--- config.mk ---
export PLATFORM = ihp-sg13g2
export DESIGN_NAME = alu_seq
export DESIGN_NICKNAME = d
export VERILOG_FILES = /design/src/rtl/alu_seq.sv
export SDC_FILE = /design/constraint.sdc
export NUM_CORES = 1
export LEC_CHECK = 0
export CORE_MARGIN = 22
export CORE_UTILIZATION = 65
export CTS_CLUSTER_SIZE = 6
export DETAILED_ROUTE_END_ITERATION = 6
export DONT_BUFFER_PORTS = 1
export PLACE_DENSITY = 0.81
export RECOVER_POWER = 25
export SYNTH_ARGS = -nofsm -noshare
export SYNTH_HDL_FRONTEND = slang
export SYNTH_SLANG_ARGS = --single-unit
--- constraint.sdc ---
create_clock -name clk -period 2.7 [get_ports clk]
set_input_delay 0.54 -clock clk [delete_from_list [all_inputs] [get_ports clk]]
set_output_delay 0.54 -clock clk [all_outputs]
set_load 0.02 [all_outputs]
--- src/rtl/alu_seq.sv ---
// Handshaked ALU; binary ops take one cycle, BCD add/sub take WIDTH/4 more.
// Build with ALU_BCD_EN defined to include the decimal-adjust path.
module alu_seq #(
  parameter int WIDTH = 8
) (
  input  logic             clk,
  input  logic             reset,
  input  logic             req_valid,
  output logic             req_ready,
  input  logic [WIDTH-1:0] a,
  input  logic [WIDTH-1:0] b,
  input  logic [3:0]       op,
  input  logic             c_in,
  input  logic             bcd,
  output logic             rsp_valid,
  input  logic             rsp_ready,
  output logic [WIDTH-1:0] y,
  output logic             zero,
  output logic             negative,
  output logic             overflow,
  output logic             c_out
);

  typedef enum logic [1:0] {
    IDLE = 2'd0,
`ifdef ALU_BCD_EN
    DADJ = 2'd1,
`endif
    DONE = 2'd2
  } state_t;

  state_t state_q, state_d;

  logic [WIDTH-1:0] y_q;
  logic             z_q, n_q, v_q, c_q;
  logic             acc;
  logic             dec_req;

  logic [WIDTH-1:0] bin_y;
  logic             bin_c, bin_n, bin_v;
  logic [WIDTH-1:0] addx_a;
  logic [WIDTH:0]   addx;

  assign acc = req_valid && (state_q == IDLE);

  // ops 2/3 share one adder; sub feeds ~a
  always_comb begin
    addx_a = (op == 4'h3) ? ~a : a;
    addx   = {1'b0, addx_a} + {1'b0, b} + {{WIDTH{1'b0}}, c_in};
    bin_y  = '0;
    bin_c  = 1'b0;
    bin_v  = 1'b0;
    case (op)
      4'h0: {bin_c, bin_y} = {1'b0, a} + {{WIDTH{1'b0}}, c_in};
      4'h1: {bin_c, bin_y} = {1'b0, a} - {{WIDTH{1'b0}}, c_in};
      4'h2, 4'h3: begin
        {bin_c, bin_y} = addx;
        bin_v = addx[WIDTH] ^ (addx[WIDTH-1] ^ addx_a[WIDTH-1] ^ b[WIDTH-1]);
      end
      4'h4: {bin_c, bin_y} = {a[0], c_in, a[WIDTH-1:1]};
      4'h5: {bin_c, bin_y} = {a, 1'b0};
      4'h6: {bin_c, bin_y} = {a, c_in};
      4'h7: bin_y = a | b;
      4'h8: bin_y = a & b;
      4'h9: begin
        bin_y = a & b;
        bin_v = a[WIDTH-2];
      end
      4'ha: bin_y = a ^ b;
      4'hb: {bin_c, bin_y} = {1'b1, {WIDTH{1'b1}}};
      default: ;
    endcase
    bin_n = (op == 4'h9) ? a[WIDTH-1] : bin_y[WIDTH-1];
  end

`ifdef ALU_BCD_EN
  localparam int N  = WIDTH / 4;
  localparam int KW = (N > 1) ? $clog2(N) : 1;

  logic [WIDTH-1:0] da_q, db_q, ynext;
  logic             dsub_q, dc_q, dcn, last;
  logic [KW-1:0]    k_q;
  logic [4:0]       s5;
  logic [3:0]       nib;

  assign dec_req = bcd && (op == 4'h2 || op == 4'h3);
  assign last    = (k_q == KW'(N - 1));

  // one nibble per cycle; result shifts in from the top
  always_comb begin
    nib = '0;
    dcn = 1'b0;
    if (dsub_q) begin
      s5  = {1'b0, db_q[3:0]} - {1'b0, da_q[3:0]} - {4'b0, ~dc_q};
      dcn = ~s5[4];
      nib = s5[4] ? (s5[3:0] + 4'd10) : s5[3:0];
    end else begin
      s5  = {1'b0, da_q[3:0]} + {1'b0, db_q[3:0]} + {4'b0, dc_q};
      dcn = (s5 > 5'd9);
      nib = dcn ? (s5[3:0] + 4'd6) : s5[3:0];
    end
    ynext = (y_q >> 4) | (WIDTH'(nib) << (WIDTH - 4));
  end
`else
  logic unused_bcd;
  assign unused_bcd = bcd;
  assign dec_req    = 1'b0;
`endif

  always_ff @(posedge clk or posedge reset) begin
    if (reset) state_q <= IDLE;
    else       state_q <= state_d;
  end

  always_comb begin
    state_d = state_q;
    unique case (state_q)
      IDLE: begin
`ifdef ALU_BCD_EN
        if (req_valid) state_d = dec_req ? DADJ : DONE;
`else
        if (req_valid) state_d = DONE;
`endif
      end
`ifdef ALU_BCD_EN
      DADJ: if (last) state_d = DONE;
`endif
      DONE: if (rsp_ready) state_d = IDLE;
      default: state_d = IDLE;
    endcase
  end

  always_comb begin
    req_ready = (state_q == IDLE);
    rsp_valid = (state_q == DONE);
  end

  always_ff @(posedge clk or posedge reset) begin
    if (reset) begin
      y_q <= '0;
      z_q <= 1'b0;
      n_q <= 1'b0;
      v_q <= 1'b0;
      c_q <= 1'b0;
`ifdef ALU_BCD_EN
      da_q   <= '0;
      db_q   <= '0;
      dsub_q <= 1'b0;
      dc_q   <= 1'b0;
      k_q    <= '0;
`endif
    end else if (acc) begin
      v_q <= bin_v;
      if (dec_req) begin
        y_q <= '0;
        z_q <= 1'b0;
        n_q <= 1'b0;
        c_q <= 1'b0;
`ifdef ALU_BCD_EN
        da_q   <= a;
        db_q   <= b;
        dsub_q <= (op == 4'h3);
        dc_q   <= c_in;
        k_q    <= '0;
`endif
      end else begin
        y_q <= bin_y;
        z_q <= (bin_y == '0);
        n_q <= bin_n;
        c_q <= bin_c;
      end
`ifdef ALU_BCD_EN
    end else if (state_q == DADJ) begin
      y_q  <= ynext;
      da_q <= da_q >> 4;
      db_q <= db_q >> 4;
      dc_q <= dcn;
      k_q  <= k_q + 1'b1;
      if (last) begin
        z_q <= (ynext == '0);
        n_q <= ynext[WIDTH-1];
        c_q <= dcn;
      end
`endif
    end
  end

  assign y        = y_q;
  assign zero     = z_q;
  assign negative = n_q;
  assign overflow = v_q;
  assign c_out    = c_q;

endmodule
--- ihp-sg13g2_excerpts/config.mk ---
# Excerpt of ihp-sg13g2/config.mk
# The design's config.mk overrides what is set with ?=.
export DONT_USE_CELLS += \
sg13g2_lgcp_1 \
sg13g2_sighold \
sg13g2_slgcp_1 \
sg13g2_dfrbp_2
export IO_PLACER_V ?= Metal2
export IO_PLACER_H ?= Metal3
export CORE_MARGIN ?= 17.5
export PLACE_DENSITY ?= 0.65
export MIN_ROUTING_LAYER    ?= Metal2
export MAX_ROUTING_LAYER    ?= Metal5
--- ihp-sg13g2_excerpts/tech.lef ---
# Excerpt of ihp-sg13g2/lef/sg13g2_tech.lef
LAYER Metal1
  TYPE ROUTING ;
  DIRECTION HORIZONTAL ;
  PITCH 0.42 ;
  WIDTH 0.16 ;
END Metal1
LAYER Metal2
  TYPE ROUTING ;
  DIRECTION VERTICAL ;
  PITCH 0.48 ;
  WIDTH 0.20 ;
END Metal2
LAYER Metal3
  TYPE ROUTING ;
  DIRECTION HORIZONTAL ;
  PITCH 0.42 ;
  WIDTH 0.20 ;
END Metal3
LAYER Metal4
  TYPE ROUTING ;
  DIRECTION VERTICAL ;
  PITCH 0.48 ;
  WIDTH 0.20 ;
END Metal4
LAYER Metal5
  TYPE ROUTING ;
  DIRECTION HORIZONTAL ;
  PITCH 0.42 ;
  WIDTH 0.20 ;
END Metal5
# Excerpt of ihp-sg13g2/lef/sg13g2_stdcell.lef
SITE CoreSite
  CLASS CORE ;
  SIZE 0.48 BY 3.78 ;
END CoreSite
--- ihp-sg13g2_excerpts/setRC.tcl ---
# Excerpt of ihp-sg13g2/setRC.tcl
# kohm/um and pF/um, for estimates until the routed wires are extracted.
set_layer_rc -layer Metal2 -resistance 2.53519E-03 -capacitance 1.69121E-04
set_layer_rc -layer Metal3 -resistance 1.54329E-03 -capacitance 1.82832E-04
set_layer_rc -layer Metal4 -resistance 6.31424E-04 -capacitance 1.66454E-04
set_layer_rc -layer Metal5 -resistance 6.84051E-04 -capacitance 8.57431E-05
set_wire_rc -signal -resistance 2.07259E-03 -capacitance 1.73072E-04
set_wire_rc -clock -resistance 2.48603E-03 -capacitance 1.44812E-04
--- ihp-sg13g2_excerpts/cells.lib ---
/* Excerpt of the cell library that the flow read, with its values unchanged. Cells: for some kinds
   of gate, the type with the most total area after synthesis of run 1. It also covers part of the
   worst setup path after synthesis of run 1. Some of that path's arcs have their delay table, with
   only the index points near the path's slews and loads. Of an arc's conditions, only those that
   set its delay on the path are kept. Other cells, attributes and tables are omitted. */
/* ihp-sg13g2/lib/sg13g2_stdcell_typ_1p20V_25C.lib */
library (sg13g2_stdcell_typ_1p20V_25C) {
  delay_model : table_lookup;
  capacitive_load_unit (1,pf);
  leakage_power_unit : "1pW";
  time_unit : "1ns";
  voltage_unit : "1V";
  nom_temperature : 25;
  nom_voltage : 1.2;
  operating_conditions (sg13g2_stdcell_typ_1p20V_25C) {
    process : 1;
    temperature : 25;
    voltage : 1.2;
  }
  lu_table_template (TIMING_DELAY_7x7ds1) {
    variable_1 : input_net_transition;
    variable_2 : total_output_net_capacitance;
  }
  cell (sg13g2_a21oi_1) {
    area : 9.072;
    cell_leakage_power : 114.477;
    pin (Y) {
      direction : "output";
      function : "!((A1*A2)+B1)";
    }
    pin (A1) {
      direction : "input";
      capacitance : 0.00301392;
    }
    pin (A2) {
      direction : "input";
      capacitance : 0.00304949;
    }
    pin (B1) {
      direction : "input";
      capacitance : 0.00287829;
    }
  }
  cell (sg13g2_a221oi_1) {
    area : 14.5152;
    pin (Y) {
      direction : "output";
      function : "!((A1*A2)+(B1*B2)+C1)";
      timing () {
        related_pin : "B2";
        timing_sense : negative_unate;
        timing_type : combinational;
        when : "(A1 * !A2 * B1 * !C1)";
        cell_rise (TIMING_DELAY_7x7ds1) {
          index_1 ("0.0186, 0.0966, 0.174");
          index_2 ("0.001, 0.0234");
          values ( \
            "0.107336, 0.3069", \
            "0.136267, 0.33759", \
            "0.157489, 0.364341" \
          );
        }
      }
    }
    pin (A1) {
      direction : "input";
      capacitance : 0.00296655;
    }
    pin (A2) {
      direction : "input";
      capacitance : 0.00300247;
    }
    pin (B1) {
      direction : "input";
      capacitance : 0.00292453;
    }
    pin (B2) {
      direction : "input";
      capacitance : 0.00302059;
    }
    pin (C1) {
      direction : "input";
      capacitance : 0.0028559;
    }
  }
  cell (sg13g2_and3_2) {
    area : 12.7008;
    pin (X) {
      direction : "output";
      function : "(A*B*C)";
      timing () {
        related_pin : "B";
        timing_sense : positive_unate;
        timing_type : combinational;
        cell_rise (TIMING_DELAY_7x7ds1) {
          index_1 ("0.0966, 0.174, 0.3294");
          index_2 ("0.001, 0.0468");
          values ( \
            "0.153584, 0.242931", \
            "0.179479, 0.270298", \
            "0.220003, 0.314374" \
          );
        }
      }
    }
    pin (A) {
      direction : "input";
      capacitance : 0.00255446;
    }
    pin (B) {
      direction : "input";
      capacitance : 0.00252396;
    }
    pin (C) {
      direction : "input";
      capacitance : 0.00252784;
    }
  }
  cell (sg13g2_buf_8) {
    area : 23.5872;
    pin (X) {
      direction : "output";
      function : "A";
      timing () {
        related_pin : "A";
        timing_sense : positive_unate;
        timing_type : combinational;
        cell_fall (TIMING_DELAY_7x7ds1) {
          index_1 ("0.0186, 0.0966");
          index_2 ("0.001, 0.1872, 0.312");
          values ( \
            "0.0630408, 0.128584, 0.164302", \
            "0.100198, 0.166951, 0.202729" \
          );
        }
      }
    }
    pin (A) {
      direction : "input";
      capacitance : 0.00856578;
    }
  }
  cell (sg13g2_dfrbpq_1) {
    area : 48.9888;
    cell_leakage_power : 510.516;
    pin (Q) {
      direction : "output";
      function : "IQ";
    }
    pin (CLK) {
      direction : "input";
      capacitance : 0.00276968;
    }
    pin (D) {
      direction : "input";
      capacitance : 0.00141962;
    }
    pin (RESET_B) {
      direction : "input";
      capacitance : 0.00508666;
    }
    ff (IQ,IQN) {
      clear : "RESET_B'";
      clocked_on : "CLK";
      next_state : "D";
    }
  }
  cell (sg13g2_nand2_1) {
    area : 7.2576;
    cell_leakage_power : 81.2456;
    pin (Y) {
      direction : "output";
      function : "!(A*B)";
    }
    pin (A) {
      direction : "input";
      capacitance : 0.00288593;
    }
    pin (B) {
      direction : "input";
      capacitance : 0.00297812;
    }
  }
  cell (sg13g2_nor2_1) {
    area : 7.2576;
    cell_leakage_power : 82.9235;
    pin (Y) {
      direction : "output";
      function : "!(A+B)";
    }
    pin (A) {
      direction : "input";
      capacitance : 0.00304068;
    }
    pin (B) {
      direction : "input";
      capacitance : 0.00291906;
    }
  }
  cell (sg13g2_o21ai_1) {
    area : 9.072;
    cell_leakage_power : 126.64;
    pin (Y) {
      direction : "output";
      function : "!((A1+A2)*B1)";
    }
    pin (A1) {
      direction : "input";
      capacitance : 0.00337155;
    }
    pin (A2) {
      direction : "input";
      capacitance : 0.0033406;
    }
    pin (B1) {
      direction : "input";
      capacitance : 0.00320963;
    }
  }
  cell (sg13g2_or2_1) {
    area : 9.072;
    pin (X) {
      direction : "output";
      function : "(A+B)";
      timing () {
        related_pin : "A";
        timing_sense : positive_unate;
        timing_type : combinational;
        cell_fall (TIMING_DELAY_7x7ds1) {
          index_1 ("0.0186, 0.0966");
          index_2 ("0.001, 0.0234");
          values ( \
            "0.0927283, 0.157376", \
            "0.122088, 0.187558" \
          );
        }
      }
    }
    pin (A) {
      direction : "input";
      capacitance : 0.00246875;
    }
    pin (B) {
      direction : "input";
      capacitance : 0.00229712;
    }
  }
}
==> After elaboration in Yosys (flattened, before gate mapping) <==
Cells that the tools add are included.
W data, S select, Z words.
{ "totals": {"regBits": 14, "out_inout_bits": 14} }
{ "classes": {"addsub": 4, "n_eq_ne": 14, "muxes": 8, "bitwise_logic": 7, "reduce_logical": 8} }
{ "op_table": {"columns": ["cell", "n"], "rows": [
  ["$pmux W8 S10", 1],
  ["$eq A4 B3 Y1 const B", 4],
  ["$eq A4 B4 Y1 const B", 4],
  ["$add A8 B1 Y9", 1],
  ["$add A8 B8 Y9", 1],
  ["$add A9 B1 Y9", 1],
  ["$sub A8 B1 Y9", 1],
  ["$and A8 B8 Y8", 1],
  ["$eq A4 B2 Y1 const B", 2],
  ["$logic_not A8 Y1", 1],
  ["$mux W8", 1],
  ["$not A8 Y8", 1],
  ["$or A8 B8 Y8", 1],
  ["$xor A8 B8 Y8", 1],
  ["$pmux W1 S6", 1],
  ["$reduce_or A2 Y1", 3],
  ["$eq A4 B1 Y1 const B", 1],
  ["$logic_not A4 Y1", 1],
  ["$mux W2", 2],
  ["$pmux W2 S2", 1],
  ["$xor A1 B1 Y1", 3],
  ["$eq A2 B2 Y1 const B", 1],
  ["$logic_not A2 Y1", 1],
  ["$ne A2 B1 Y1 const B", 1],
  ["other kinds (5)", 5]
]} }

==> Longest topological paths before layout <==
Gate-level depths: netlist of run 1.
{ "logic_depth": {"depth_word": 8, "depth_mapped": 13, "depth_no_buf": 10} }

==> Worst setup path before layout of run 1 <==
OpenSTA, ideal clock, no wires.
{ "synth_path": {"path_kind": "input-to-reg", "from": "input port op[2]", "to": "register n_q (netlist: negative)", "setup_time_ns": 0.119, "arrival_ns": 2.161, "setup_slack_ns": 0.420, "path_stages": 12, "cell_sequence": "buf_8 or2_1 buf_4 o21ai_1 and3_2 nor4_2 nor4_2 nor4_1 or4_1 a221oi_1 a21oi_1 a21o_1"} }
{ "synth_via": {"elab_chain_len": 6, "word_cells_on_any_way": 19, "classes_between": "add/sub: 2; eq/ne: 11; mux: 3; reduce/logical: 3"} }
{ "synth_rtl": {"columns": ["item", "line_no", "rtl"], "rows": [
  ["from (decl)", "12", "input logic [3:0] op,"],
  ["$eq A4 B2 Y1", "48, 53", null],
  ["$mux W8", "48", "addx_a = (op == 4'h3) ? ~a : a;"],
  ["$add A8 B8 Y9", "49", "addx = {1'b0, addx_a} + {1'b0, b} + {{WIDTH{1'b0}}, c_in};"],
  ["$add A9 B1 Y9", "49", null],
  ["$pmux W8 S10", "53", "case (op)"],
  ["$mux W1 (*)", "73", "bin_n = (op == 4'h9) ? a[WIDTH-1] : bin_y[WIDTH-1];"],
  ["to (signal assigned)", "169", "n_q <= bin_n;"],
  ["to (decl)", "35", "logic z_q, n_q, v_q, c_q;"]
]} }
Mark *: on every way between the ends. The rest lies on a longest branch, timed or not.
A chain may end at the register's enable or synchronous reset.

==> Worst setup path after layout of run 1 <==
{ "layout_path": {"from": "input port op[2]", "to": "register z_q (netlist: zero)"} }
{ "layout_via": {"elab_chain_len": 6, "word_cells_on_any_way": 19, "classes_between": "add/sub: 2; eq/ne: 11; mux: 2; reduce/logical: 4"} }
{ "layout_rtl": {"columns": ["item", "line_no", "rtl"], "rows": [
  ["$eq A4 B2 Y1", "48, 53", null],
  ["$mux W8", "48", null],
  ["$add A8 B8 Y9", "49", null],
  ["$add A9 B1 Y9", "49", null],
  ["$pmux W8 S10 (*)", "53", null],
  ["$logic_not A8 Y1 (*)", "168", "z_q <= (bin_y == '0);"],
  ["to (signal assigned)", "168", null],
  ["to (decl)", "35", null]
]} }
Marks and branches as above.

==> Cells and area after synthesis of run 1, for the excerpt's cell types <==
{ "synth_cell_usage": {"columns": ["cell", "n", "total_area_um2"], "rows": [
  ["dfrbpq_1", 13, 636.9],
  ["o21ai_1", 44, 399.2],
  ["nand2_1", 48, 348.4],
  ["nor2_1", 36, 261.3],
  ["a21oi_1", 26, 235.9],
  ["a221oi_1", 10, 145.2],
  ["or2_1", 4, 36.3],
  ["buf_8", 1, 23.6],
  ["and3_2", 1, 12.7],
  ["other types (25)", 177, 1931.9],
  ["total", 360, 4031.1]
]} }

==> Worst setup path after synthesis of run 1, arc by arc <==
OpenSTA, ideal clock, no wires.
{ "synth_launch": {"path_kind": "input-to-reg", "input_arrival_ns": 0.5400} }
{ "synth_arcs": {"columns": ["cell", "arc", "edge_in_out", "input_transition_ns", "load_cap_pF", "arc_delay_ns"], "rows": [
  ["buf_8", "A->X", "fall->fall", 0.0000, 0.0323, 0.0652],
  ["or2_1", "A->X", "fall->fall", 0.0270, 0.0036, 0.1032],
  ["buf_4", "A->X", "fall->fall", 0.0296, 0.0186, 0.0799],
  ["o21ai_1", "A1->Y", "fall->rise", 0.0295, 0.0085, 0.1234],
  ["and3_2", "B->X", "rise->rise", 0.1241, 0.0112, 0.1828],
  ["nor4_2", "D->Y", "rise->fall", 0.0508, 0.0149, 0.0522],
  ["nor4_2", "B->Y", "fall->rise", 0.0651, 0.0237, 0.2580],
  ["nor4_1", "B->Y", "rise->fall", 0.2609, 0.0055, 0.1177],
  ["or4_1", "B->X", "fall->fall", 0.0792, 0.0080, 0.2290],
  ["a221oi_1", "B2->Y", "fall->rise", 0.0580, 0.0097, 0.2000],
  ["a21oi_1", "A2->Y", "rise->fall", 0.1903, 0.0026, 0.1026],
  ["a21o_1", "B1->X", "fall->fall", 0.0564, 0.0014, 0.1071]
]} }
{ "synth_path_end": {"arrival_ns": 2.1611, "required_ns": 2.5809, "setup_slack_ns": 0.4198} }

==> summary.txt, run 1 <==
Clock tree
  • TritonCTS Buffers: 3
  • Clk buf depth: 2
  • Clock-pin slew on the worst setup and hold paths: 0.05 ns
  • Clk root buf: buf_4
  • CTS tree: built
  • Buffer count from post-CTS setup fixing: 0
  • CTS Sinks: 13
  • Clock Latency Late Sink: 0.17 ns
  • Post_cts resized: 0
  • CTS Hold Bufs: 0
  • H-Tree Depth: 1

Placed design
  • Port Buf Inserts: 0
  • DP Worst Slack: 0.2220 ns
  • GPL Wtd Cong: 0.5123
  • Placed Area: 3888 um^2
  • # placed instances: 344
  • DP HPWL: 7282 um

Global route
  • Vias in the first global route: 2390
  • Largest net degree at the start of global routing: 30
  • First-pass GRT wire length: 14850 um
  • Total global-route track usage: 0.08140
  • Initial antenna violation count: 0
  • GR Overflow Total: 0

Pwr
  • VDD IR max: 2.141 mV
  • Overall Power: 0.6298 mW
  • P_sw: 0.1898 mW
  • Pwr Density: 160.0 nW/um^2
  • P_int: 0.4398 mW
  • Sw frac: 0.3014
  • Comb power frac: 0.310
  • Clock power share: 0.129
  • Seq pwr share: 0.561
  • Leakage: 135.0 nW

Yosys
  • Synth Net Count: 386
  • #FFs+latches synth: 13
  • Synthesized instance count: 360
  • Mean post-synth cell area: 11.20 um^2
  • Synthesized area: 4032 um^2
  • Sequential cell area fraction in the yosys report: 0.1580
  • Yosys cell types: 34
  • Ys flop type: dfrbpq_1
  • Yosys warnings: 1

Floorplanning
  • Die Footprint: 15070 um^2
  • Die Wd: 122.8 um
  • Starting Density: 0.6816
  • Row count: 20
  • Core area: 5915 um^2
  • Die Y: 122.8 um
  • TAP cells: 0
  • Io pins: 40

Worst setup path
  • Arr. time, crit path: 2.37 ns
  • CP Capture Type: flop
  • Setup CP Type: in -> reg
  • Critical Path RT: 2.75 ns
  • Critical Path Source Type: input port
  • Critical Path Fanout Max: 10

STA
  • Final Max Slew Viols: 0
  • Setup ws final: 0.3746 ns
  • Fin Hold WS: 0.3550 ns
  • Max-fanout violation count: 0
  • Final Critical Period: 2.325 ns
  • Relative slew slack: 0.8370
  • Setup_tns: 0 ns
  • Clk_skew: 0.001160 ns
  • Final setup fails: 0
  • Final hold violations: 0
  • RSZ-0062 raised after global routing: no
  • Final period util: 0.8612
  • Worst slew pin tran: 0.4086 ns
  • Fmax: 430.0 MHz

Drt
  • Drt drc: 0
  • Via density: 7.371
  • Pre-Repair DR Iteration Count: 5
  • DR vias: 2565
  • Final wirelength: 9286 um
  • Post-route ant nets: 0
  • WL/cell: 26.68 um
  • Initial DRC count: 283

Layout
  • Fraction of layout cells with a size suffix above 1: 0.02874
  • Final nets: 375
  • Non-filler cells, final: 348
  • Area grow syn2layout: -2.340%
  • Most frequent cells in the layout: 48 x nand2_1, 44 x o21ai_1, 36 x nor2_1, 26 x a21oi_1, 19 x inv_1
  • Antenna Cells: 0
  • FILL cells: 333
  • Final core utilization: 0.6656
  • Design area: 3937 um^2
  • Most common cell after layout, fill and taps aside: nand2_1

Status
  • Status: finished clean

Min path
  • Hold Path Class: reg -> reg

Job
  • Max-cap viol count: 0
-- flip-flops by register name, indices dropped and copies added, names as in the netlist --
name,flops
c_out,1
negative,1
overflow,1
state_q,1
y,8
zero,1
-- kinds of logic after synthesis --
group | after synthesis | share of synthesized area
AO/OA/AOI/OAI | 100 | 0.2510
XOR/XNOR | 25 | 0.09002
buffers and inverters | 44 | 0.07787
flip-flops | 13 | 0.1580
multiplexers | 13 | 0.05851
AND/OR/NAND/NOR | 165 | 0.3646
-- power groups by stage --
stage	combinational, mW	clock, mW	sequential (mW)
4_1_cts	0.192	0.0826	0.357
6_report	0.195	0.0811	0.353
3_3_place_gp	0.187	0	0.360
3_5_place_dp	0.191	0	0.360
5_1_grt	0.214	0.0906	0.358
2_1_floorplan	0.179	0	0.350
-- cell type report --
class,count,area [um^2],share of cell area
Clock buffer,3,43.55,0.01106
Sequential cell,13,636.9,0.1618
Clock inverter,1,5.443,0.001382
Multi-Input combinational cell,303,3081,0.7825
Timing Repair Buffer,10,72.58,0.01843
Inverter,18,97.98,0.02488
-- final timing paths --
| path | start | endpoint | slack (ns) | cells past startpoint |
|---|---|---|---|---|
| max | op[2] | zero | 0.37 | 10 |
| min | y[1] | y[1] | 0.35 | 2 |
| max reg2reg | state_q[1] | zero | 1.25 | 8 |
| min reg2reg | y[1] | y[1] | 0.35 | 2 |
| max in group asynchronous | reset | y[6] | 1.81 | 2 |
| min in group asynchronous | reset | y[0] | 0.61 | 1 |
-- synthesized netlist by cell type, types with 5 or more instances --
cell       n  area, um^2
and2_1     6       54.43
xnor2_1   14       203.2
nand2b_1   6       54.43
or3_1      5       63.50
a22oi_1   12       130.2
mux2_1    13       235.9
buf_1     22       159.7
nand2_1   48       348.4
nor2b_1    5       45.36
nor4_1    10       108.9
xor2_1    11       159.7
o21ai_1   44       399.2
dfrbpq_1  13       636.9
a21o_1     8       101.6
a221oi_1  10       145.2
a21oi_1   26       235.9
nor2_1    36       261.3
inv_1     18       97.98
nand3_1   17       154.2
nor3_1    13       117.9
-- critical path, cell delays in order --
cell      delay, ns
or2_1          0.17
o21ai_1        0.18
and3_2         0.20
nor4_2         0.06
a221oi_1       0.29
nor4_1         0.17
or4_1          0.25
a221oi_1       0.27
nand3_1        0.14
o21ai_1        0.10
-- layer usage --
layer	up-vias	global-route usage	wire [um]
Metal5	-	0	15
Metal4	2	0	635
Metal3	140	0.1243	4105
Metal2	1163	0.2125	4529
Metal1	1260	-	-
Note: power is estimated with default switching activity, not from simulation.
==> inputs of run 2 (changes only) <==
--- a/config.mk
+++ b/config.mk
@@ -13,4 +13,5 @@
 export PLACE_DENSITY = 0.81
 export RECOVER_POWER = 25
+export REMOVE_ABC_BUFFERS = 1
 export SYNTH_ARGS = -nofsm -noshare
 export SYNTH_HDL_FRONTEND = slang
==> constraint.sdc (replaced) <==
create_clock -name clk -period 2.7 [get_ports clk]
set_input_delay 0 -clock clk [delete_from_list [all_inputs] [get_ports clk]]
set_output_delay 0 -clock clk [all_outputs]
set_load 0.02 [all_outputs]
==> summary.txt, run 2 (same netlist as run 1, synthesis figures left out) <==
Status
  • Status: finished clean

Pwr
  • Pwr Density: 159.4 nW/um^2
  • Seq pwr share: 0.564
  • VDD IR max: 2.485 mV
  • Clock power share: 0.127
  • P_sw: 0.1871 mW
  • Leakage: 132.3 nW
  • Comb power frac: 0.309
  • P_int: 0.4396 mW
  • Sw frac: 0.2985

Global route
  • Vias in the first global route: 2401
  • GR Overflow Total: 0
  • First-pass GRT wire length: 14540 um
  • Total global-route track usage: 0.07909
  • Largest net degree at the start of global routing: 30
  • Initial antenna violation count: 0

STA
  • Clk_skew: 0.0004762 ns
  • Final setup fails: 0
  • Worst slew pin tran: 0.4596 ns
  • Final Max Slew Viols: 0
  • Final period util: 0.6730
  • RSZ-0062 raised after global routing: no
  • Max-fanout violation count: 0
  • Final Critical Period: 1.817 ns
  • Final hold violations: 0
  • Relative slew slack: 0.8167
  • Setup ws final: 0.8830 ns
  • Fmax: 550.4 MHz
  • Setup_tns: 0 ns

Layout
  • Antenna Cells: 0
  • Area grow syn2layout: -2.475%
  • Final core utilization: 0.6647
  • Final nets: 373
  • Register area: 636.9 um^2
  • Most common cell after layout, fill and taps aside: nand2_1
  • Max reg flops: 8
  • FILL cells: 361
  • Area of the multi-input gates: 3081 um^2
  • Most frequent cells in the layout: 48 x nand2_1, 44 x o21ai_1, 36 x nor2_1, 26 x a21oi_1, 19 x inv_1
  • Fraction of layout cells with a size suffix above 1: 0.02890

Placed design
  • DP Worst Slack: 0.7113 ns
  • Port Buf Inserts: 0
  • GPL Wtd Cong: 0.5114
  • DP HPWL: 7039 um

Drt
  • Via density: 7.269
  • WL/cell: 25.91 um
  • Pre-Repair DR Iteration Count: 4
  • DR vias: 2515
  • Initial DRC count: 129
  • Post-route ant nets: 0
  • Drt drc: 0
  • Final wirelength: 8965 um

Min path
  • WHS Endpoint: y[0]
  • HP Start: b[0]
  • Hold Path Class: in -> reg
  • Worst hold path cell count: 2

Worst setup path
  • Critical Path RT: 2.74 ns
  • Max incr delay on CP: 0.40 ns
  • CP Capture Type: flop
  • CP cell instances: or2_1 > o21ai_1 > nand2_1 > mux2_1 > a221oi_1 > nor4_1 > or4_1 > a221oi_1 > nand3_1 > o21ai_1
  • R2R Path Start: state_q[1]
  • RR Endpoint: zero
  • CP max-delay cell: a221oi_1
  • R2r worst-path depth: 8
  • Critical Path Source Type: input port
  • Flop-to-flop setup slack: 1.25 ns
  • Critical Path Fanout Max: 10
  • Setup CP Type: in -> reg
  • Arr. time, crit path: 1.86 ns

Clock tree
  • H-Tree Depth: 1
  • CTS Sinks: 13
  • Clock-pin slew on the worst setup and hold paths: 0.04 ns
  • Clk root buf: buf_4
  • Post_cts resized: 0
  • CTS tree: built
  • Clock Latency Late Sink: 0.17 ns
  • Clk buf depth: 2
  • TritonCTS Buffers: 3

Floorplanning
  • Row count: 20
  • Io pins: 40
  • Die Y: 122.8 um
  • Die Wd: 122.8 um
  • Starting Density: 0.6816
  • Die Footprint: 15070 um^2
  • Core area: 5915 um^2
  • TAP cells: 0

Job
  • Max-cap viol count: 0
[run 2: cell types whose count changed in the layout (fill, tap and decap cells not counted)]
| cell | previous run | this run |
|---|---|---|
| buf_1 | 10 | 7 |
| dlygate4sd3_1 | 0 | 1 |
[run 2: power groups by stage]
stage | Combinational (mW) | Clock (mW) | Sequential (mW)
6_report | 0.194 | 0.0794 | 0.354
5_1_grt | 0.214 | 0.0874 | 0.359
4_1_cts | 0.191 | 0.0808 | 0.357
3_5_place_dp | 0.188 | 0 | 0.360
3_3_place_gp | 0.185 | 0 | 0.359
2_1_floorplan | 0.154 | 0 | 0.350
[run 2: how the worst max path moves through the flow]
stage	from	to	slack [ns]	cells after the start
after floorplan	op[1]	negative	0.88	10
after global placement	op[1]	negative	0.70	11
after detailed placement	op[1]	zero	0.71	11
after CTS	op[1]	zero	0.89	11
after global routing	op[1]	zero	0.66	11
final	op[2]	zero	0.88	10
[run 2: stage by stage]
step / hold WS, ns / cell area (um^2) / power [mW] / instances
2_1_floorplan: 0.07382 / 3816 / 0.5037 / 334
4_1_cts: 0.01187 / 3932 / 0.6281 / 346
5_1_grt: 0.01098 / 3932 / 0.6604 / 346
3_5_place_dp: 0.07708 / 3866 / 0.5483 / 341
6_report: 0.01185 / 3932 / 0.6269 / 346
3_3_place_gp: 0.07449 / 3866 / 0.5442 / 341
[run 2: final cells by class]
type / count / share of cell area
inverter: 18 / 0.02492
timing repair buffer: 8 / 0.01707
clock inverter: 1 / 0.001384
clock buffer: 3 / 0.01108
sequential: 13 / 0.1620
multi-input combinational: 303 / 0.7836
[run 2: what timing repair did]
item,CTS,global route
setup endpoints to repair,0,0
hold buffers,1,0
setup buffers,0,0
hold endpoints to repair,1,0
[run 2: per-layer routing]
metal,vias to the layer above,routed length [um],track usage
Metal1,1251,-,-
Metal2,1178,4574,0.1984
Metal3,86,4002,0.1268
Metal4,0,388,0
Metal5,-,0,0
[run 2: worst max-delay path, delay by kind of cell]
| family | cells | cell delay (ns) |
|---|---|---|
| AO/OA/AOI/OAI | 4 | 0.91 |
| AND/OR/NAND/NOR | 5 | 0.81 |
| multiplexers | 1 | 0.14 |
==> inputs of run 3 (changes only) <==
CORE_UTILIZATION = 60   (was 65)
PLACE_DENSITY = 0.79   (was 0.81)
clock period = 1.65 ns   (was 2.7 ns; I/O delays follow)
==> summary.txt, run 3 (same netlist as run 1, synthesis figures left out) <==
Layout
  • Most common cell after layout, fill and taps aside: nand2_1
  • Area grow syn2layout: 8.101%
  • Non-filler cells, final: 391
  • Final nets: 418
  • Max reg flops: 8
  • Most frequent cells in the layout: 48 x nand2_1, 45 x buf_1, 44 x o21ai_1, 36 x nor2_1, 25 x a21oi_1
  • FILL cells: 363
  • Antenna Cells: 0
  • Area of the multi-input gates: 3133 um^2
  • Register area: 636.9 um^2
  • Fraction of layout cells with a size suffix above 1: 0.06138

Pwr
  • VDD IR max: 2.387 mV
  • Leakage: 147.6 nW
  • Overall Power: 1.090 mW
  • Pwr Density: 250.2 nW/um^2

Global route
  • Vias in the first global route: 2537
  • GR Overflow Total: 0
  • First-pass GRT wire length: 15660 um
  • Largest net degree at the start of global routing: 30
  • Initial antenna violation count: 0
  • Total global-route track usage: 0.08401

Drt
  • WL/cell: 26.06 um
  • DR vias: 2746
  • DR WL Metal3: 4358 um
  • Pre-Repair DR Iteration Count: 4
  • Wire length on Metal4: 916 um
  • Drt drc: 0
  • Post-route ant nets: 0
  • Metal2 Routed Length: 4898 um
  • Highest routed layer: Metal5
  • Final wirelength: 10190 um
  • Via density: 7.023
  • Initial DRC count: 208

STA
  • Setup ws final: 0.01597 ns
  • RSZ-0062 raised after global routing: yes
  • Final period util: 0.9903
  • Clk_skew: 0.001900 ns
  • Final Critical Period: 1.634 ns
  • Worst slew pin tran: 0.3770 ns
  • Max-fanout violation count: 0
  • Final setup fails: 0
  • Fmax: 612.0 MHz
  • Final Max Slew Viols: 0
  • Final hold violations: 0
  • Fin Hold WS: 0.004443 ns
  • Relative slew slack: 0.8496

Worst setup path
  • CP Capture Type: flop
  • Max incr delay on CP: 0.32 ns
  • Critical Path RT: 1.69 ns
  • CP cell instances: or2_2 > o21ai_1 > and3_2 > nor4_2 > nor4_2 > buf_1 > nor4_2 > nor4_2 > buf_2 > mux2_1 > nand3_1 > o21ai_1
  • Critical Path Source Type: input port
  • Arr. time, crit path: 1.68 ns
  • Most used cell, CP: nor4_2
  • CP max-delay cell: nor4_2
  • Critical Path Fanout Max: 14
  • Setup CP Type: in -> reg

Clock tree
  • Clk root buf: buf_4
  • Clock Latency Late Sink: 0.17 ns
  • H-Tree Depth: 1
  • Clock-pin slew on the worst setup and hold paths: 0.04 ns
  • CTS tree: built
  • Clk buf depth: 2
  • CTS Sinks: 13
  • TritonCTS Buffers: 3

Floorplanning
  • Die Footprint: 15870 um^2
  • Core area: 6477 um^2
  • Die Y: 126.0 um
  • TAP cells: 0
  • Io pins: 40
  • Die Wd: 126.0 um
  • Row count: 21
  • Starting Density: 0.6224

Status
  • Status: finished clean

Placed design
  • # placed instances: 380
  • DP HPWL: 7958 um
  • DP Worst Slack: -0.1656 ns
  • Port Buf Inserts: 0
  • GPL Wtd Cong: 0.5045

Job
  • Max-cap viol count: 0

Min path
  • Hold Path Class: in -> reg
run 3: cell types whose count changed in the layout (fill, tap and decap cells not counted), sizes merged:
cell,change
buf,+45
run 3: stage by stage:
stage / util / setup TNS [ns] / cell area [um^2]
global placement: 0.6423 / -0.2842 / 4160
CTS: 0.6524 / 0 / 4226
finish: 0.6728 / 0 / 4358
global route: 0.6728 / -0.1338 / 4358
floorplan: - / -0.5278 / 3816
detailed placement: 0.6423 / -0.7497 / 4160
run 3: layout make-up:
cell class	count	share of cell area
Clock inverter	1	0.001249
Timing Repair Buffer	53	0.1012
Clock buffer	3	0.009992
Inverter	18	0.02248
Sequential cell	13	0.1461
Multi-Input combinational cell	303	0.7190
run 3: path summary, 6_finish.rpt:
| path | startpoint | end | slack [ns] | cells after the start |
|---|---|---|---|---|
| max | op[3] | zero | 0.02 | 12 |
| min | a[6] | overflow | 0.004 | 2 |
| max reg2reg | state_q[1] | zero | 0.22 | 8 |
| min reg2reg | overflow | overflow | 0.36 | 2 |
| max in group asynchronous | reset | c_out | 1.29 | 2 |
| min in group asynchronous | reset | y[2] | 0.07 | 1 |
run 3: metal layers:
| metal | global-route usage | vias up |
|---|---|---|
| Metal4 | 0.005069 | 4 |
| Metal2 | 0.2141 | 1241 |
| Metal5 | 0 | - |
| Metal1 | - | 1342 |
| Metal3 | 0.1283 | 159 |
run 3: report_power, final:
part | switching [mW] | internal [mW]
clock | 0.0629 | 0.0688
sequential | 0.0668 | 0.513
combinational | 0.203 | 0.176
run 3: what timing repair did:
action | in CTS | in global routing
hold endpoints to repair | 1 | 0
hold buffers | 1 | 0
endpoints found under the setup margin | 0 | 6
gates resized for setup | 0 | 9
setup buffers | 0 | 6
run 3: critical path: cells and delay by family:
family	cells	cell delay (ns)
AOI/OAI and AO/OA	2	0.24
buffers and inverters	2	0.28
muxes	1	0.12
and+or+nand+nor	7	1.04
